### src/rtl/rst_ctrl_seq_if.sv
// Bundle of the sequencer's request input and its sequenced reset/status outputs.
// The sequencer uses the master side; whoever requests resets and watches the outputs uses the slave side.
interface rst_ctrl_seq_if #(
  parameter int NUM_OUTPUTS = 3
);

  logic                   reset_req;
  logic [NUM_OUTPUTS-1:0] reset_out_n;
  logic                   busy;
  logic                   seq_done;

  modport master (
    input  reset_req,
    output reset_out_n,
    output busy,
    output seq_done
  );

  modport slave (
    output reset_req,
    input  reset_out_n,
    input  busy,
    input  seq_done
  );

endinterface

### src/rtl/rst_ctrl_seq.sv
// Reset sequencer: asserts all downstream active-low resets together, stretches them,
// then releases them one by one in index order with a fixed gap between releases.
module rst_ctrl_seq #(
  parameter int NUM_OUTPUTS       = 3,
  parameter int MIN_ASSERT_CYCLES = 16,
  parameter int RELEASE_GAP       = 8,
  parameter int CNT_WIDTH         = 8
) (
  input  logic                  clk,
  input  logic                  rst_n,
  rst_ctrl_seq_if.master        bus
);

  localparam int IDX_W = (NUM_OUTPUTS > 1) ? $clog2(NUM_OUTPUTS + 1) : 1;

  localparam logic [1:0] ST_ASSERT  = 2'd0;
  localparam logic [1:0] ST_RELEASE = 2'd1;
  localparam logic [1:0] ST_IDLE    = 2'd2;

  localparam logic [CNT_WIDTH-1:0] ASSERT_LAST = CNT_WIDTH'(MIN_ASSERT_CYCLES - 1);
  localparam logic [CNT_WIDTH-1:0] GAP_LAST    = CNT_WIDTH'(RELEASE_GAP - 1);
  localparam logic [IDX_W-1:0]     IDX_LAST    = IDX_W'(NUM_OUTPUTS - 1);

  generate
    if (NUM_OUTPUTS < 1) begin : gen_bad_outputs
      $error("rst_ctrl_seq: NUM_OUTPUTS must be at least 1");
    end
    if (MIN_ASSERT_CYCLES < 1) begin : gen_bad_min
      $error("rst_ctrl_seq: MIN_ASSERT_CYCLES must be at least 1");
    end
    if (RELEASE_GAP < 1) begin : gen_bad_gap
      $error("rst_ctrl_seq: RELEASE_GAP must be at least 1");
    end
    if ((MIN_ASSERT_CYCLES - 1) >= (2 ** CNT_WIDTH) ||
        (RELEASE_GAP - 1) >= (2 ** CNT_WIDTH)) begin : gen_bad_width
      $error("rst_ctrl_seq: CNT_WIDTH too narrow for the configured cycle counts");
    end
  endgenerate

  logic [1:0]             state_q, state_d;
  logic [CNT_WIDTH-1:0]   cnt_q,   cnt_d;
  logic [IDX_W-1:0]       idx_q,   idx_d;
  logic [NUM_OUTPUTS-1:0] out_q,   out_d;
  logic                   busy_q,  busy_d;
  logic                   done_q,  done_d;

  // A request overrides everything; an unknown state falls back to a full re-assert.
  always_comb begin
    state_d = state_q;
    cnt_d   = cnt_q;
    idx_d   = idx_q;
    out_d   = out_q;
    busy_d  = busy_q;
    done_d  = 1'b0;

    if (bus.reset_req) begin
      state_d = ST_ASSERT;
      cnt_d   = '0;
      idx_d   = '0;
      out_d   = '0;
      busy_d  = 1'b1;
    end else begin
      case (state_q)
        ST_ASSERT: begin
          if (cnt_q == ASSERT_LAST) begin
            out_d[0] = 1'b1;
            cnt_d    = '0;
            idx_d    = IDX_W'(1);
            if (NUM_OUTPUTS == 1) begin
              state_d = ST_IDLE;
              busy_d  = 1'b0;
              done_d  = 1'b1;
            end else begin
              state_d = ST_RELEASE;
            end
          end else begin
            cnt_d = cnt_q + 1'b1;
          end
        end

        ST_RELEASE: begin
          if (cnt_q == GAP_LAST) begin
            for (int i = 0; i < NUM_OUTPUTS; i++) begin
              if (idx_q == IDX_W'(i)) begin
                out_d[i] = 1'b1;
              end
            end
            cnt_d = '0;
            idx_d = idx_q + 1'b1;
            if (idx_q == IDX_LAST) begin
              state_d = ST_IDLE;
              busy_d  = 1'b0;
              done_d  = 1'b1;
            end
          end else begin
            cnt_d = cnt_q + 1'b1;
          end
        end

        ST_IDLE: begin
        end

        default: begin
          state_d = ST_ASSERT;
          cnt_d   = '0;
          idx_d   = '0;
          out_d   = '0;
          busy_d  = 1'b1;
        end
      endcase
    end
  end

  always_ff @(posedge clk or negedge rst_n) begin
    if (!rst_n) begin
      state_q <= ST_ASSERT;
      cnt_q   <= '0;
      idx_q   <= '0;
      out_q   <= '0;
      busy_q  <= 1'b1;
      done_q  <= 1'b0;
    end else begin
      state_q <= state_d;
      cnt_q   <= cnt_d;
      idx_q   <= idx_d;
      out_q   <= out_d;
      busy_q  <= busy_d;
      done_q  <= done_d;
    end
  end

  assign bus.reset_out_n = out_q;
  assign bus.busy        = busy_q;
  assign bus.seq_done    = done_q;

endmodule

### src/flat_wrapper.sv
// flat-port wrapper written by rule: the top's interface ports become plain ports
module rst_ctrl_seq_flat 
#(
  parameter int NUM_OUTPUTS       = 3,
  parameter int MIN_ASSERT_CYCLES = 16,
  parameter int RELEASE_GAP       = 8,
  parameter int CNT_WIDTH         = 8
)
  (clk, rst_n, bus_reset_req, bus_reset_out_n, bus_busy, bus_seq_done);
  rst_ctrl_seq_if #(.NUM_OUTPUTS(NUM_OUTPUTS)) bus_i ();
  input  logic clk;
  input  logic rst_n;
  input wire logic [$bits(bus_i.reset_req)-1:0] bus_reset_req;
  output wire logic [$bits(bus_i.reset_out_n)-1:0] bus_reset_out_n;
  output wire logic [$bits(bus_i.busy)-1:0] bus_busy;
  output wire logic [$bits(bus_i.seq_done)-1:0] bus_seq_done;
  assign bus_i.reset_req = bus_reset_req;
  assign bus_reset_out_n = bus_i.reset_out_n;
  assign bus_busy = bus_i.busy;
  assign bus_seq_done = bus_i.seq_done;
  rst_ctrl_seq #(.NUM_OUTPUTS(NUM_OUTPUTS), .MIN_ASSERT_CYCLES(MIN_ASSERT_CYCLES), .RELEASE_GAP(RELEASE_GAP), .CNT_WIDTH(CNT_WIDTH)) u_core (.clk(clk), .rst_n(rst_n), .bus(bus_i));
endmodule
### config.mk
export PLATFORM = ihp-sg13g2
export DESIGN_NAME = rst_ctrl_seq_flat
export DESIGN_NICKNAME = d
export VERILOG_FILES = /design/src/rtl/rst_ctrl_seq_if.sv /design/src/rtl/rst_ctrl_seq.sv /design/src/flat_wrapper.sv
export SDC_FILE = /design/constraint.sdc
export NUM_CORES = 1
export LEC_CHECK = 0
export ABC_AREA = 1
export BUFFER_PORTS_ARGS = -buffer_cell sg13g2_buf_2
export CAP_MARGIN = 20
export CORE_AREA = 35 35 98 101
export CTS_CLUSTER_SIZE = 6
export DETAILED_ROUTE_END_ITERATION = 7
export DIE_AREA = 0 0 133 136
export HOLD_SLACK_MARGIN = 0.15
export SYNTH_ARGS = -nofsm -noshare
export SYNTH_HDL_FRONTEND = slang
export SYNTH_SLANG_ARGS = --single-unit
### constraint.sdc
create_clock -name clk -period 0.9 [get_ports clk]
set_input_delay 0 -clock clk [delete_from_list [all_inputs] [get_ports clk]]
set_output_delay 0 -clock clk [all_outputs]
set_load 0.01 [all_outputs]
==> flow_results.org, run 1 <==
** Logic synthesis
- Synthesis produced a netlist whose cell count is 102.
- In the synthesized netlist the dominant register cell turns out to be sg13g2_dfrbpq_1.
- A synthesized cell averages 15.56 sq um.
- In this run, distinct cell masters in the synthesized netlist total 19.
- Summed over all instances, the cell type with the most area after synthesis is sg13g2_dfrbpq_1.
- Sequential fraction of the synthesis area :: 0.5246
- Net count after synthesis :: 105
- For this run, the number of Yosys warnings is 1.
- The share of synthesized area in the top cell type comes to 0.5246.
- Yosys attributes the largest share of cell area to sg13g2_dfrbpq_1, sg13g2_nand2_1, sg13g2_nor2_1.
- Flip-flop and latch count after synthesis :: 17
- Total standard cell area after synthesis :: 1588 sq um

** Die
- Number of core rows :: 16
- Horizontal die dimension :: 133 microns
- Die Area :: 18090 sq um
- Top-Level Pins :: 8
- Measured along the y axis, the die boundary spans 136 microns.
- Tapcells :: 0
- The initial utilization of the core area, before any placement, comes to 0.4175.
- Core area :: 3803 sq um

** Worst setup path
- Data required, critical path :: 0.98 ns
- Element type at the critical path end :: flip-flop
- Total buffers and inverters traversed by the critical path :: 1
- Largest driver fanout on the critical path :: 3
- List of cells traversed by the critical path :: nand2_2, nor3_2, buf_1, nand2_1, o21ai_1, and3_1
- The setup path with the least slack is of type reg2reg.
- Worst r2r dst :: u_core.cnt_q[5]
- CP max stage cell :: sg13g2_dfrbpq_2
- STA classifies the critical path startpoint as a flip-flop.
- Grouping stages by cell kind, the critical path spends the most delay in simple AND/OR/NAND/NOR gates.
- Peak per-stage delay on the critical path :: 0.21 ns
- For the worst setup path, the data arrival time is 1.05 ns.
- Worst r2r src :: u_core.cnt_q[0]
- Setup slack of the worst register-to-register path :: -0.07 ns
- Cell count of the worst reg-to-reg path :: 6

** Clock network
- The clock passes through at most 2 buffers.
- At the later pin of the worst-skew pair, clock insertion delay measures 0.19 ns.
- Clock root buffer :: sg13g2_buf_2
- Total number of clock tree sinks :: 17
- Clock tree from TritonCTS :: done
- Num CTS Buffers :: 5
- The H-tree was split into 2 levels.
- Clock slew at the register clock pins of the worst setup and hold paths :: 0.06 ns

** Power
- Switch Pwr :: 571.8 uW
- The share of total power dissipated in sequential elements is 0.617.
- In this run the static leakage power is 0.1194 uW.
- Summing internal, switching and leakage power gives 2169 uW.
- Relative contribution of the clock network to total power :: 0.139
- Maximum vdd drop :: 13.38 mV
- Cell internal power was estimated by the tool at 1597 uW.
- The share of total power dissipated in combinational logic is 0.244.
- In this run the power density over the cells is 1064 nW/um^2.
- Share of total power consumed by net switching :: 0.2636

** Timing
- Worst Max-Slew Pin Slew :: 0.2325 ns
- The number of max-fanout violations in the final report is 0.
- Slack of the critical path :: -0.07213 ns
- Number of pins with negative max-slew slack in the final report :: 0
- Part of the cycle the worst path needs :: 1.080
- Hold is met by 0.2978 ns.
- Slew HR :: 0.9073
- Final min period :: 0.9721 ns
- Setup repair after global routing missed its margin :: true
- Final setup violating endpoints :: 12
- The final hold violation count is 0.
- Timing would allow up to 1.029 GHz.
- Worst setup skew after layout :: 0.01236 ns

** GRT
- After global routing the overflow that remains totals 0.
- The initial antenna violation count came to 0.
- Entering global routing, the biggest net connects 9 pins.
- For this run, the total global-route usage over all layers was measured as 0.02319.
- The first global-routing pass estimated 4716 microns of wire.
- Number of global-route vias before repair :: 811

** Min path
- Sink of the worst hold path :: u_core.bus.reset_out_n[0]
- Kind of path behind the tightest hold check :: reg2reg
- Counting instances, the worst hold path has a depth of 2.
- In this run the most critical hold path is launched from u_core.bus.reset_out_n[0].

** Flow run
- The tool flagged a number of max-cap violations equal to 0.

** Final layout
- Of the cells placed in the final design, the portion with a size suffix greater than 1 is 0.3092.
- Area overhead of the layout relative to synthesis :: 28.46%
- Count of nets after finishing :: 154
- Diodes inserted :: 0

** Placement
- In this run the tool buffered the top-level ports with 7 buffer cells.
- Placer's final routability congestion estimate :: 0.4687
- Hpwl dp :: 2145 microns

** Drt
- The detail route stage leaves a number of antenna-violating nets equal to 0.
- After detailed routing, the average wire length per cell comes to 19.64 microns.
- The first TritonRoute pass finished after 4 iterations.
- Initial drt markers :: 24
- In the routed design, unresolved DRC markers number 0.
- Across all layers, the routed design uses 835 vias.
- Dividing the detail-routed via count by the number of cells gives 5.493.
- Wire length reported by the detailed router :: 2986 microns

** Outcome
- Outcome :: finished, violations left
- Violated checks :: negative setup slack
## state kept, by name, indices dropped and copies added, names as in the netlist
| signal | count |
|---|---|
| u_core.bus.busy | 1 |
| u_core.idx_q | 2 |
| u_core.bus.reset_out_n | 3 |
| u_core.state_q | 2 |
| u_core.bus.seq_done | 1 |
| u_core.cnt_q | 8 |
## synth_stat cells (4+ instances only)
library cell      n
sg13g2_dfrbpq_1  17
sg13g2_o21ai_1    8
sg13g2_nand2_2    7
sg13g2_a21o_1     4
sg13g2_nand2_1   14
sg13g2_nand4_1    4
sg13g2_inv_1     11
sg13g2_nor2_2     4
sg13g2_nor2_1    11
sg13g2_a21oi_1    6
sg13g2_nand3_1    5
## final cells by class
cell class	instances	area, sq um
fillers	222	1764
clock buffers	5	45.36
inverters	14	85.28
multi-input cells	71	702.2
flip-flops and latches	17	840.1
clock inverters	3	16.33
repair buffers	42	350.2
## cells by family (layout without fill, tap and decap cells)
kind of cell    after synthesis  count (layout)  share of synthesized area
compound gates               20              20                     0.1280
buf+inv                      14              64                    0.05372
flops                        17              17                     0.5246
simple gates                 51              51                     0.2937
## layout by cell type, fill, tap and decap left out, types with 2 or more instances in the layout
master / n
sg13g2_buf_1: 28
sg13g2_buf_2: 16
sg13g2_inv_1: 14
sg13g2_dfrbpq_1: 13
sg13g2_nand2_2: 11
sg13g2_nand2_1: 10
sg13g2_o21ai_1: 8
sg13g2_nor2_1: 8
sg13g2_nor2_2: 7
sg13g2_nand3_1: 5
sg13g2_a21oi_1: 5
sg13g2_a21o_1: 4
sg13g2_nand4_1: 4
sg13g2_dfrbpq_2: 4
sg13g2_inv_2: 2
sg13g2_nor3_2: 2
sg13g2_a21oi_2: 2
sg13g2_dlygate4sd3_1: 2
## timing repair
action / CTS / global route
pin swaps: 9 / 9
hold buffers: 2 / 0
setup endpoints to repair: 11 / 16
setup buffers: 7 / 8
hold endpoints to repair: 6 / 0
gates resized for setup: 4 / 13
## per-layer routing
metal | part of all wire | wire length [microns] | GRT usage | vias to the layer above
Metal2 | 0.59 | 1757 | 0.06187 | 360
Metal3 | 0.38 | 1122 | 0.03420 | 24
Metal5 | 0 | 0 | 0 | -
Metal4 | 0.036 | 107 | 0 | 0
Metal1 | - | - | - | 451
## worst max path at each step
stage / cells past startpoint / slack (ns) / end / startpoint
after floorplan: 8 / 0.05 / u_core.state_q[1] / u_core.cnt_q[1]
after global placement: 7 / -0.009 / u_core.idx_q[0] / u_core.cnt_q[5]
after detailed placement: 6 / -0.07 / u_core.cnt_q[6] / u_core.cnt_q[1]
after CTS: 7 / -0.08 / u_core.idx_q[0] / u_core.cnt_q[0]
after global routing: 7 / -0.14 / u_core.cnt_q[7] / u_core.cnt_q[0]
final: 6 / -0.07 / u_core.cnt_q[5] / u_core.cnt_q[0]
## worst reg2reg max path, delay by kind of cell (launching register included)
family / cells / stage delay [ns]
flip-flops: 1 / 0.21
AO/OA/AOI/OAI: 1 / 0.12
AND/OR/NAND/NOR: 4 / 0.43
buffers and inverters: 1 / 0.10
## metrics by stage
stage,TNS [ns],area (sq um),cells,utilization,worst slack [ns]
after CTS,-0.7357,1965,147,0.5167,-0.08464
after global routing,-1.400,2039,152,0.5363,-0.1434
final,-0.5300,2039,152,0.5363,-0.07213
after floorplan,0,1588,102,-,0.05490
after detailed placement,-0.2907,1807,130,0.4752,-0.07372
after global placement,-0.02376,1807,130,0.4752,-0.008989
## power groups by stage
stage	Sequential [uW]	Clock, uW	Combinational, uW
after floorplan	1330	0	295
after global placement	1330	0	472
after detailed placement	1340	0	477
after CTS	1320	309	496
after global routing	1350	345	596
final	1340	301	529
Note: power is estimated with default switching activity, not from simulation.
==> run 2, diff against run 1 <==
--- a/config.mk
+++ b/config.mk
@@ -13,6 +13,7 @@
 export DETAILED_ROUTE_END_ITERATION = 7
 export DIE_AREA = 0 0 133 136
 export HOLD_SLACK_MARGIN = 0.15
+export SKIP_LAST_GASP = 1
 export SYNTH_ARGS = -nofsm -noshare
 export SYNTH_HDL_FRONTEND = slang
 export SYNTH_SLANG_ARGS = --single-unit
==> run 2 against run 1 <==
The flow still finishes with violations (negative setup slack); sequential cell count unchanged; die area unchanged; worst setup slack about the same; sequential share of layout area increased by 0.11 points; final cell count unchanged; count of clock-buffer cells in the layout unchanged; critical endpoint unchanged; largest cell class unchanged.
==> flow_results.org, run 2 (synthesized netlist as in run 1, its figures left out) <==
** Power
- The cell internal power dissipation is 1595 uW (-0.17%).
- Relative contribution of the clock network to total power :: 0.139 (about the same)
- Sequential cell fraction of total power :: 0.618 (about the same)
- The leakage power of the design was 0.1192 uW (-0.12%).
- The share of power burned in combinational logic is 0.243 (about the same).
- Share of total power consumed by net switching :: 0.2630 (-0.0006290)
- The switching power came to 569.0 uW (-0.50%).
- Maximum vdd drop :: 13.26 mV (-0.92%)
- Total power :: 2164 uW (-0.26%)
- The power density normalized to cell area is 1064 nW/um^2 (about the same).

** Outcome
- Outcome :: finished, violations left
- The checks that failed: negative setup slack.

** GRT
- The pin count of the biggest net entering global routing is 9 (unchanged).
- The total global-route track usage is 0.02319 (unchanged).
- Grt ovf :: 0 (unchanged)
- Global-route wire length before repair :: 4716 microns (unchanged)
- The number of global-route vias before repair came to 810 (-0.12%).
- Initial antenna violation count :: 0 (unchanged)

** Timing
- The worst-case headroom to the max-slew limit came to 0.9070 (about the same).
- The slew of the pin with the lowest slew margin came to 0.2332 ns (+0.0006280 ns).
- Final hold vios :: 0 (unchanged)
- Setup repair after global routing missed its margin :: true
- Max-fanout violation count :: 0 (unchanged)
- The number of setup violations in the final report was 12 (unchanged).
- Worst setup skew after layout :: 0.01235 ns (-0.000002800 ns)
- The fraction of the cycle the final worst path needs was 1.080 (about the same).
- Worst hold margin :: 0.2978 ns (-0.000001000 ns)
- Number of pins with negative max-slew slack in the final report :: 0 (unchanged)
- Slack of the critical path :: -0.07182 ns (+0.0003093 ns)
- The fmax is 1.029 GHz (about the same).
- The minimum clock period came to 0.9718 ns (-0.0003093 ns).
- Post-route setup TNS :: -0.5143 ns (+0.01570 ns)

** Die
- Top-Level Pins :: 8 (unchanged)
- The number of core rows was 16 (unchanged).
- Horizontal die dimension :: 133 microns (unchanged)
- The area of the core region was 3803 sq um (unchanged).
- The inserted tap cell count was 0 (unchanged).
- Effective utilization at floorplan :: 0.4175 (unchanged)
- The floorplan die height is 136 microns (unchanged).
- Die Area :: 18090 sq um (unchanged)

** Placement
- The placed wire-length estimate after detailed placement was 2145 microns (unchanged).
- The number of buffers inserted by port buffering came to 7 (unchanged).
- The final estimated routing congestion in global placement is 0.4687 (unchanged).
- Cell Area, Placed :: 1807 sq um (unchanged)

** Clock network
- Total number of clock tree sinks :: 17 (unchanged)
- The maximum number of buffers from clock root to sink was 2 (unchanged).
- Num CTS Buffers :: 5 (unchanged)
- Clock root buffer :: sg13g2_buf_2
- Worst-Skew Late Latency :: 0.19 ns (about the same)
- TritonCTS built the clock tree.
- Clock slew at the register clock pins of the worst setup and hold paths :: 0.06 ns (about the same)
- The H-tree depth is 2 (unchanged).

** Drt
- The via total after detailed routing was 838 (+0.36%).
- The post-route antenna net violation count is 0 (unchanged).
- Avg Vias per Cell :: 5.513 (+0.36%)
- The number of optimization iterations in the first detailed-route pass was 4 (unchanged).
- Wire length reported by the detailed router :: 2985 microns (about the same)
- The DRC violations left is 0 (unchanged).
- The initial detailed-routing violation count is 30 (+25%).
- The post-detailed-route wirelength per cell came to 19.64 microns (about the same).

** Final layout
- Share of final-layout standard cells stronger than drive strength 1 :: 0.2961 (-0.01316)
- Leaving out fill and tap cells, the most frequent cell in the layout is sg13g2_buf_1.
- Commonest non-fill, non-tap cells in the layout :: sg13g2_buf_1, sg13g2_buf_2, sg13g2_inv_1
- The number of flip-flops under the largest register name came to 8 (unchanged).
- Finished Cell Area :: 2034 sq um (-0.27%)
- The register with the most flip-flops in the final layout is u_core.cnt_q.
- Fill count :: 224 (+0.90%)
- The count of nets after finishing is 154 (unchanged).
- The antenna diode instance count was 0 (unchanged).
- Area overhead of the layout relative to synthesis :: 28.11%

** Worst setup path
- The slowest stage of the critical path is the sg13g2_dfrbpq_2 cell.
- The critical path in this run is classified as reg2reg.
- List of cells traversed by the critical path :: nand2_2, nor3_2, buf_1, nand2_1, o21ai_1, and3_1
- The worst register-to-register path begins at u_core.cnt_q[0].
- Element type at the critical path end :: flip-flop
- In this run the critical register-to-register path is captured at u_core.cnt_q[5].
- The endpoint arrival time on the critical path was 1.05 ns (about the same).
- The maximum fanout encountered on the critical timing path came to 3 (unchanged).
- Peak per-stage delay on the critical path :: 0.21 ns (about the same)
- The worst setup path is launched from a flip-flop.
- Data required, critical path :: 0.98 ns (about the same)
- Setup slack of the worst register-to-register path :: -0.07 ns (about the same)
- Cell count of the worst reg-to-reg path :: 6 (unchanged)

** Min path
- The count of cells along the worst hold path is 2 (unchanged).
- The worst hold path terminates at u_core.bus.reset_out_n[0].
- The tightest min-delay check is of the reg2reg type.
- Hold Path Origin :: u_core.bus.reset_out_n[0]

** Flow run
- Count of maximum capacitance violations :: 0 (unchanged)
-- run 2: area by class of cell --
cell class | count | area (sq um) | area share
flip-flops and latches | 17 | 840.1 | 0.4130
clock buffers | 5 | 45.36 | 0.02230
multi-input cells | 71 | 698.5 | 0.3434
clock inverters | 3 | 16.33 | 0.008029
repair buffers | 42 | 348.4 | 0.1713
inverters | 14 | 85.28 | 0.04193
-- run 2: timing repair --
| item | in CTS | in global routing |
|---|---|---|
| setup buffers | 7 | 8 |
| setup endpoints to repair | 11 | 16 |
| hold buffers | 2 | 0 |
| gates resized for setup | 4 | 11 |
| endpoints found under the hold margin | 6 | 0 |
| pin swaps | 9 | 9 |
-- run 2: metrics by stage --
step	setup slack, ns	util	cells
after floorplan	0.05490	-	102
after detailed placement	-0.07372	0.4752	130
after global routing	-0.1434	0.5348	152
after global placement	-0.008989	0.4752	130
final	-0.07182	0.5348	152
after CTS	-0.08464	0.5167	147
-- run 2: critical path, delay by kind of cell, from the launching register on --
kind,cells,cell delay (ns)
and+or+nand+nor,4,0.42
buffers and inverters,1,0.10
DFF,1,0.21
AOI/OAI and AO/OA,1,0.12
-- run 2: layer usage --
metal   global-route usage  wire (microns)
Metal2             0.06187            1753
Metal3             0.03420            1120
Metal4                   0             111
Metal5                   0               0
-- run 2: power by group through the flow --
stage          logic [uW]  clock network [uW]  registers [uW]
2_1_floorplan         295                   0            1330
3_3_place_gp          472                   0            1330
3_5_place_dp          477                   0            1340
4_1_cts               496                 309            1320
5_1_grt               592                 345            1350
6_report              525                 301            1340
-- run 2: worst max path at each step --
stage                     from           endpoint  slack (ns)
4_1_cts        u_core.cnt_q[0]    u_core.idx_q[0]       -0.08
3_5_place_dp   u_core.cnt_q[1]    u_core.cnt_q[6]       -0.07
2_1_floorplan  u_core.cnt_q[1]  u_core.state_q[1]        0.05
5_1_grt        u_core.cnt_q[0]    u_core.cnt_q[7]       -0.14
3_3_place_gp   u_core.cnt_q[5]    u_core.idx_q[0]      -0.009
6_report       u_core.cnt_q[0]    u_core.cnt_q[5]       -0.07
